<file path="src/rtl/lfsr_prbs_gen_pkg.sv">
// Shared constants for the LFSR/PRBS generator: configuration and style names,
// plus the standard PRBS feedback polynomials (x^N term implicit).
package lfsr_prbs_gen_pkg;

    localparam string CFG_FIBONACCI   = "FIBONACCI";
    localparam string CFG_GALOIS      = "GALOIS";

    localparam string STYLE_LOOP      = "LOOP";
    localparam string STYLE_REDUCTION = "REDUCTION";
    localparam string STYLE_AUTO      = "AUTO";

    localparam logic [6:0]  PRBS7_POLY  = 7'h41;
    localparam logic [8:0]  PRBS9_POLY  = 9'h021;
    localparam logic [14:0] PRBS15_POLY = 15'h6001;
    localparam logic [22:0] PRBS23_POLY = 23'h040001;
    localparam logic [30:0] PRBS31_POLY = 31'h10000001;

endpackage

</file>
<file path="src/rtl/lfsr_prbs_gen_if.sv">
// Word-stream port of the PRBS generator: an advance strobe in, the registered word out.
interface lfsr_prbs_gen_if
    import lfsr_prbs_gen_pkg::*;
#(
    parameter int OUTPUT_WIDTH = 8
);
    logic                    enable;
    logic [OUTPUT_WIDTH-1:0] data_out;

    modport master (output enable, input  data_out);
    modport slave  (input  enable, output data_out);
endinterface

</file>
<file path="src/rtl/lfsr_prbs_gen_core.sv">
// Combinational multi-step LFSR: every next-state and output bit is a fixed XOR
// of {data_in, state_in}, with the selecting masks worked out at elaboration.
module lfsr_core
    import lfsr_prbs_gen_pkg::*;
#(
    parameter int                    LFSR_WIDTH = 9,
    parameter logic [LFSR_WIDTH-1:0] POLY       = 9'h021,
    parameter string                 CONFIG     = CFG_FIBONACCI,
    parameter int                    DATA_WIDTH = 8,
    parameter string                 STYLE      = STYLE_AUTO
) (
    input  logic [LFSR_WIDTH-1:0] state_in,
    input  logic [DATA_WIDTH-1:0] data_in,
    output logic [LFSR_WIDTH-1:0] state_out,
    output logic [DATA_WIDTH-1:0] data_out
);
    localparam int W = LFSR_WIDTH;
    localparam int D = DATA_WIDTH;
    localparam int N = W + D;

    typedef logic [N-1:0] mask_t;

    if (CONFIG != CFG_FIBONACCI && CONFIG != CFG_GALOIS) begin : g_bad_config
        $error("lfsr_core: LFSR_CONFIG must be FIBONACCI or GALOIS");
    end
    if (STYLE != STYLE_LOOP && STYLE != STYLE_REDUCTION && STYLE != STYLE_AUTO) begin : g_bad_style
        $error("lfsr_core: STYLE must be LOOP, REDUCTION or AUTO");
    end

    // Symbolic run of D single steps: each tracked bit is the set of inputs it XORs.
    // Input index i < W is state_in[i]; index W+j is data_in[j]. The step-k data bit
    // pairs with data_in[D-1-k] so the first generated bit lands in the MSB.
    function automatic mask_t calc_mask(input int idx);
        logic [W-1:0][N-1:0] st;
        logic [D-1:0][N-1:0] dt;
        mask_t               fb;
        st = '0;
        dt = '0;
        for (int i = 0; i < W; i++) st[i][i] = 1'b1;
        for (int k = 0; k < D; k++) begin
            fb = st[W-1];
            fb[N-1-k] = fb[N-1-k] ^ 1'b1;
            if (CONFIG == CFG_GALOIS) begin
                for (int j = W - 1; j > 0; j--)
                    st[j] = st[j-1] ^ (POLY[j] ? fb : mask_t'(0));
                st[0] = fb;
            end else begin
                for (int j = 1; j < W; j++)
                    if (POLY[j]) fb = fb ^ st[j-1];
                st = {st[W-2:0], fb};
            end
            dt[D-1-k] = fb;
        end
        if (idx < W) return st[idx];
        else         return dt[idx-W];
    endfunction

    logic [N-1:0] vec;
    logic [N-1:0] res;

    assign vec = {data_in, state_in};

    for (genvar n = 0; n < N; n++) begin : g_out
        localparam mask_t MASK = calc_mask(n);
        if (STYLE == STYLE_LOOP) begin : g_loop
            logic acc;
            always_comb begin
                acc = 1'b0;
                for (int i = 0; i < N; i++)
                    if (MASK[i]) acc = acc ^ vec[i];
            end
            assign res[n] = acc;
        end else begin : g_red
            assign res[n] = ^(vec & MASK);
        end
    end

    assign state_out = res[W-1:0];
    assign data_out  = res[N-1:W];

endmodule

</file>
<file path="src/rtl/lfsr_prbs_gen.sv">
// PRBS generator: advances OUTPUT_WIDTH LFSR steps per enabled clock and registers
// the generated bits as one parallel word.
module lfsr_prbs_gen
    import lfsr_prbs_gen_pkg::*;
#(
    parameter int                    LFSR_WIDTH   = 9,
    parameter logic [LFSR_WIDTH-1:0] LFSR_POLY    = 9'h021,
    parameter logic [LFSR_WIDTH-1:0] LFSR_INIT    = {LFSR_WIDTH{1'b1}},
    parameter string                 LFSR_CONFIG  = CFG_FIBONACCI,
    parameter bit                    REVERSE      = 1'b0,
    parameter int                    OUTPUT_WIDTH = 8,
    parameter string                 STYLE        = STYLE_AUTO
) (
    input  logic              clk,
    input  logic              rst,
    lfsr_prbs_gen_if.slave    bus
);
    if (LFSR_WIDTH < 2 || LFSR_WIDTH > 64) begin : g_bad_width
        $error("lfsr_prbs_gen: LFSR_WIDTH must be 2..64");
    end
    if (OUTPUT_WIDTH < 1 || OUTPUT_WIDTH > LFSR_WIDTH * 8) begin : g_bad_out
        $error("lfsr_prbs_gen: OUTPUT_WIDTH must be 1..LFSR_WIDTH*8");
    end
    if (LFSR_INIT == '0) begin : g_bad_init
        $error("lfsr_prbs_gen: LFSR_INIT must be nonzero (all-zero state locks up)");
    end

    logic [LFSR_WIDTH-1:0]   state_reg;
    logic [LFSR_WIDTH-1:0]   state_next;
    logic [OUTPUT_WIDTH-1:0] word_core;
    logic [OUTPUT_WIDTH-1:0] word_next;
    logic [OUTPUT_WIDTH-1:0] data_reg;

    lfsr_core #(
        .LFSR_WIDTH (LFSR_WIDTH),
        .POLY       (LFSR_POLY),
        .CONFIG     (LFSR_CONFIG),
        .DATA_WIDTH (OUTPUT_WIDTH),
        .STYLE      (STYLE)
    ) u_core (
        .state_in  (state_reg),
        .data_in   ('0),
        .state_out (state_next),
        .data_out  (word_core)
    );

    // Reversed packing puts the first generated bit in the LSB.
    if (REVERSE) begin : g_rev
        for (genvar i = 0; i < OUTPUT_WIDTH; i++) begin : g_bit
            assign word_next[i] = word_core[OUTPUT_WIDTH-1-i];
        end
    end else begin : g_fwd
        assign word_next = word_core;
    end

    always_ff @(posedge clk or posedge rst) begin
        if (rst) begin
            state_reg <= LFSR_INIT;
            data_reg  <= '0;
        end else if (bus.enable) begin
            state_reg <= state_next;
            data_reg  <= word_next;
        end
    end

    assign bus.data_out = data_reg;

endmodule

</file>
<file path="src/flat_wrapper.sv">
// flat-port wrapper written by rule: the top's interface ports become plain ports
module lfsr_prbs_gen_flat import lfsr_prbs_gen_pkg::*;
#(
    parameter int                    LFSR_WIDTH   = 9,
    parameter logic [LFSR_WIDTH-1:0] LFSR_POLY    = 9'h021,
    parameter logic [LFSR_WIDTH-1:0] LFSR_INIT    = {LFSR_WIDTH{1'b1}},
    parameter string                 LFSR_CONFIG  = CFG_FIBONACCI,
    parameter bit                    REVERSE      = 1'b0,
    parameter int                    OUTPUT_WIDTH = 8,
    parameter string                 STYLE        = STYLE_AUTO
)
  (clk, rst, bus_enable, bus_data_out);
  lfsr_prbs_gen_if #(.OUTPUT_WIDTH(OUTPUT_WIDTH)) bus_i ();
  input  logic clk;
  input  logic rst;
  input wire logic [$bits(bus_i.enable)-1:0] bus_enable;
  output wire logic [$bits(bus_i.data_out)-1:0] bus_data_out;
  assign bus_i.enable = bus_enable;
  assign bus_data_out = bus_i.data_out;
  lfsr_prbs_gen #(.LFSR_WIDTH(LFSR_WIDTH), .LFSR_POLY(LFSR_POLY), .LFSR_INIT(LFSR_INIT), .LFSR_CONFIG(LFSR_CONFIG), .REVERSE(REVERSE), .OUTPUT_WIDTH(OUTPUT_WIDTH), .STYLE(STYLE)) u_core (.clk(clk), .rst(rst), .bus(bus_i));
endmodule
</file>
<file path="config.mk">
export PLATFORM = ihp-sg13g2
export DESIGN_NAME = lfsr_prbs_gen_flat
export DESIGN_NICKNAME = d
export VERILOG_FILES = /design/src/rtl/lfsr_prbs_gen_pkg.sv /design/src/rtl/lfsr_prbs_gen_if.sv /design/src/rtl/lfsr_prbs_gen_core.sv /design/src/rtl/lfsr_prbs_gen.sv /design/src/flat_wrapper.sv
export SDC_FILE = /design/constraint.sdc
export NUM_CORES = 1
export LEC_CHECK = 0
export BUFFER_PORTS_ARGS = -buffer_cell sg13g2_buf_2
export CAP_MARGIN = 20
export CORE_AREA = 24 24 87 90
export DETAILED_ROUTE_END_ITERATION = 6
export DIE_AREA = 0 0 111 114
export PLACE_DENSITY = 0.7
export SYNTH_ARGS = -nofsm -noshare
export SYNTH_HDL_FRONTEND = slang
export SYNTH_HIERARCHICAL = 1
export SYNTH_SLANG_ARGS = --single-unit
</file>
<file path="constraint.sdc">
create_clock -name clk -period 1.05 [get_ports clk]
set_input_delay 0.315 -clock clk [delete_from_list [all_inputs] [get_ports clk]]
set_output_delay 0.315 -clock clk [all_outputs]
set_load 0.02 [all_outputs]
</file>
==> results of run 1 <==
[synthesized netlist by cell type]
| cell | n |
|---|---|
| a21oi_1 | 9 |
| buf_1 | 9 |
| buf_16 | 2 |
| buf_8 | 1 |
| dfrbpq_1 | 17 |
| inv_1 | 10 |
| mux2_1 | 2 |
| mux2_2 | 6 |
| nor2_1 | 9 |
| tielo | 1 |
| xnor2_1 | 16 |
[final timing paths]
path,slack [ps],end,depth (start not counted),start
worst min register to register,300,u_core/state_reg[7],2,u_core/state_reg[7]
worst min-delay path,300,u_core/state_reg[7],2,u_core/state_reg[7]
min in group asynchronous,470,u_core/state_reg[4],2,rst
max in group asynchronous,390,u_core/bus.data_out[1],3,rst
worst max register to register,190,u_core/bus.data_out[2],5,u_core/state_reg[8]
worst max-delay path,190,u_core/bus.data_out[2],5,u_core/state_reg[8]
[worst min-delay path: stages, from the launching register on]
cell and delay, ps:
dfrbpq_1 180, nor2_1 60, a21oi_1 30
[cells by family (layout without fill, tap and decap cells)]
| logic type | after synthesis | count (layout) |
|---|---|---|
| compound gates | 9 | 9 |
| xor+xnor | 16 | 16 |
| buf+inv | 22 | 36 |
| flops | 17 | 17 |
| mux | 8 | 8 |
| other cells | 1 | 8 |
| simple gates | 9 | 9 |
[final cells by class]
class / count / area (µm²) / area share, %
clock buffers: 5 / 45.36 / 2.648
clock inverters: 3 / 16.33 / 0.9534
inverters: 10 / 54.43 / 3.178
multi-input cells: 42 / 535.2 / 31.25
flip-flops and latches: 17 / 832.8 / 48.62
tie cells: 8 / 58.06 / 3.390
repair buffers: 18 / 170.6 / 9.958
[power groups by stage]
stage          Combinational (mW)  Clock, mW  Sequential, mW
3_5_place_dp                0.950          0            1.44
4_1_cts                     0.955      0.259            1.42
6_report                    0.930      0.245            1.42
2_1_floorplan               0.767          0            1.50
3_3_place_gp                0.931          0            1.43
5_1_grt                      1.04      0.289            1.45
[routing by layer]
layer	part of all wire, %	routed length (µm)	track usage, %	up-vias
Metal3	49	967	4.575	0
Metal5	0	0	0	-
Metal2	51	1013	6.286	201
Metal4	0	0	0	0
Metal1	-	-	-	290
[through the flow]
stage	cell area, µm²	worst slack, ps	hold slack (ps)	utilization [%]
floorplan	1660	243.9	274.0	-
global placement	1651	174.4	285.7	43.42
detailed placement	1651	162.4	287.7	43.42
CTS	1713	188.1	293.5	45.04
global route	1713	67.55	289.2	45.04
finish	1713	193.6	301.5	45.04
==> flow_summary.ini, run 1 <==
[sta]
tns_ps = 0
slew_violations = 0
drv_fanout = 0
finalHoldViolations = 0
finalCritPeriodShare_pct = 81.56
period_needed_ps = 856.4
slew_headroom_pct = 93.10
rsz0062_at_grt = no
setup_viol = 0
skew_ps = 1.891
worstMarginPinSlew_ps = 172.9
max_freq_mhz = 1168

[cells_and_area]
final_cell_mix = buf_2, dfrbpq_1, xnor2_1
fill_cells = 230
final_common_cell = buf_2
antenna-diode-count = 0
largest_reg_flops = 9
area_growth_pct = 6.426
nets = 105
instances_no_fill = 103
drive_above_1_share_pct = 24.27

[power_and_ir_drop]
total_power_mw = 2.592
powerDensity_mw_per_mm2 = 1513
p_seq_share_pct = 54.7
ir_worst_vdd_mv = 7.554
pwr-share-clk_pct = 9.5
combPwrFrac_pct = 35.9
switchingPower_mw = 0.6853
swShare_pct = 26.44
power_leakage_nw = 139.1
p_int_mw = 1.907

[route]
antenna_left = 0
routed-via-count = 491
viasPerCell = 4.767
drc = 0
dr.pass1.iters = 3
drt-total-wl_um = 1981
initialDrtViolationCount = 10
wl_per_cell_um = 19.23

[synthesis]
synth_top_area_share_pct = 51.75
synth_comb_area_leader = buffers and inverters
syn-cell-area_mm2 = 0.001609
yosysWarnings = 5
synth_compound_area_share_pct = 5.073
yosys.area_share.simple_pct = 4.059
ys_ff_latch = 17
yosys.area.top_type = dfrbpq_1
synth_xor_area_share_pct = 14.43
synthCells = 82
synth-seq-area-share_pct = 51.75
syn_avg_cell_area_um2 = 19.63
synthMuxAreaShare_pct = 9.696
synth_cell_type_count = 11
synthTopCellsByArea = dfrbpq_1, xnor2_1, mux2_2

[global_routing]
grt_max_degree = 9
grt_usage_pct = 2.662
grt_antenna_before_repair = 0
grt_pass1_vias = 560
grt_pass1_wl_um = 3456
gr-total-overflow = 0

[placement]
place_inst = 95
port_buffers = 10
dp_hpwl_um = 1612
place.gp.congestion = 0.4823

[clock_network]
htreeDepth = 2
clkSlewWorstSetupHoldPaths_ps = 50
cts.sink_count = 17
cts_made_buffers = 5
cts_root_buf = buf_2
cts_resized = 0
post-cts-setup-buffer-count = 0
tritoncts = built
clk_path_buf_depth = 2
hold_buffers = 0
clock_latency_ps = 180

[die]
fp-row-count = 16
die-area_mm2 = 0.01265
ios = 11
die_w_um = 111
core-area_mm2 = 0.003803
die_y_um = 114
start_util_pct = 42.32
nWellTaps = 0

[worst_hold_path]
hp-class = reg -> reg

[setup_path]
cp-start-kind = flip-flop
crit_type = reg -> reg
crit_family = XOR/XNOR gates
crit_chain = inv_1 -> xnor2_1 -> xnor2_1 -> xnor2_1 -> mux2_2
slowest_delay_ps = 190
crit_slowest_cell = dfrbpq_1
path_buf_inv = 1
worstPathRequired_ps = 1120
cp_max_fo = 3
crit_top_cell = xnor2_1
worstPathArrival_ps = 920
critPathCaptureType = flip-flop

[run]
maxCapViolations = 0

[run_status]
outcome = finished, final reports clean
Power figures use the tool's default switching activity.
==> inputs of run 2 (changes only) <==
==> constraint.sdc (replaced) <==
create_clock -name clk -period 0.9 [get_ports clk]
set_input_delay 0.27 -clock clk [delete_from_list [all_inputs] [get_ports clk]]
set_output_delay 0.27 -clock clk [all_outputs]
set_load 0.02 [all_outputs]
==> run 2 against run 1 <==
Net effect: via count increased by 5.9%; critical path depth increased by 1; non-clock buffer count increased by 4; fmax increased by 2.3%; total power increased by 20%; utilization increased by 0.95 points; clock power increased by 17%; final cell count increased by 3.9%; sequential power increased by 17%; sequential share of layout area decreased by 1.0 points; highest routed layer unchanged.
==> flow_summary.ini, run 2 (synthesis results as in run 1) <==
[setup_path]
crit_slowest_cell = dfrbpq_1
cp_max_fo = 2
crit_chain = inv_1 -> xnor2_1 -> xnor2_1 -> buf_1 -> buf_1 -> mux2_2
slowest_delay_ps = 190
worstPathRequired_ps = 970
crit_type = reg -> reg
critPathCaptureType = flip-flop
worstPathArrival_ps = 910
cp-start-kind = flip-flop

[clock_network]
hold_buffers = 0
htreeDepth = 2
cts_root_buf = buf_2
clock_latency_ps = 180
clk_path_buf_depth = 2
clkSlewWorstSetupHoldPaths_ps = 60
tritoncts = built
cts.sink_count = 17
cts_made_buffers = 5

[cells_and_area]
largest_reg_flops = 9
final_cell_mix = buf_2, dfrbpq_1, xnor2_1
drive_above_1_share_pct = 24.30
utilization_pct = 45.99
fin_area_mm2 = 0.001749
instances_no_fill = 107
area_growth_pct = 8.681
nets = 109
antenna-diode-count = 0

[worst_hold_path]
hp-class = reg -> reg

[global_routing]
grt_antenna_before_repair = 0
grt_max_degree = 9
grt_usage_pct = 2.638
grt_pass1_wl_um = 3492
grt_pass1_vias = 593
gr-total-overflow = 0

[run]
maxCapViolations = 0

[route]
routed-wl-metal3_um = 978
antenna_left = 0
metal4WireLength_um = 0
routed-via-count = 520
metal2Wirelength_um = 1103
wl_per_cell_um = 19.45
dr.pass1.iters = 3
drt-total-wl_um = 2081
viasPerCell = 4.860
initialDrtViolationCount = 22
drc = 0

[power_and_ir_drop]
power_leakage_nw = 135.8
total_power_mw = 3.111
powerDensity_mw_per_mm2 = 1779
ir_worst_vdd_mv = 12.09

[die]
die-area_mm2 = 0.01265
core-area_mm2 = 0.003803
ios = 11
die_y_um = 114
start_util_pct = 42.32
nWellTaps = 0
die_w_um = 111
fp-row-count = 16

[sta]
skew_ps = 7.321
drv_fanout = 0
finalHoldViolations = 0
worstMarginPinSlew_ps = 221.0
slew_violations = 0
finalCritPeriodShare_pct = 92.97
period_needed_ps = 836.7
max_freq_mhz = 1195
setup_viol = 0
slew_headroom_pct = 91.19
tns_ps = 0

[placement]
place.gp.congestion = 0.4866
dp_hpwl_um = 1654
place_area_mm2 = 0.001671
place_inst = 97
port_buffers = 10

[run_status]
outcome = finished, final reports clean
==> run 2: where the power goes <==
part           internal (mW)  switching (mW)  total [mW]
registers               1.55           0.117        1.66
logic                  0.601           0.560        1.16
clock network          0.120           0.167       0.287
total                   2.27           0.844        3.11
==> run 2: timing repair <==
action,CTS,global route
endpoints found under the setup margin,0,4
setup buffers,0,2
gates resized for setup,0,1
==> run 2: per-stage QoR <==
step                      setup slack, ps  hold WS, ps
final                               63.26        306.3
after global routing               -1.613        323.3
after CTS                           33.73        306.5
after detailed placement           -44.77        289.6
after global placement              68.13        286.0
after floorplan                     93.87        274.0
==> run 2: critical path: cells and delay by family, from the launching register on <==
family | cells | cell delay (ps)
XOR/XNOR | 2 | 210
flip-flops | 1 | 190
buffers and inverters | 3 | 220
multiplexers | 1 | 100
==> run 2: per-layer routing <==
layer   part of all wire, %  GRT usage, %
Metal5                    0             0
Metal3                   47         4.461
Metal2                   53         6.325
Metal4                    0             0
==> run 2: area by class of cell <==
class | instances | area, µm²
clock buffers | 5 | 45.36
inverters | 10 | 56.25
fillers | 237 | 2054
tie cells | 8 | 58.06
flip-flops and latches | 17 | 832.8
repair buffers | 22 | 205.0
clock inverters | 3 | 16.33
multi-input cells | 42 | 535.2
==> run 2: final timing paths <==
path / end / start / slack [ps] / cells past startpoint
max in group asynchronous: u_core/bus.data_out[5] / rst / 150 / 4
worst max-delay path: u_core/bus.data_out[7] / u_core/state_reg[8] / 60 / 6
worst min register to register: u_core/state_reg[8] / u_core/state_reg[8] / 310 / 2
worst max register to register: u_core/bus.data_out[7] / u_core/state_reg[8] / 60 / 6
min in group asynchronous: u_core/state_reg[0] / rst / 380 / 2
worst min-delay path: u_core/state_reg[8] / u_core/state_reg[8] / 310 / 2
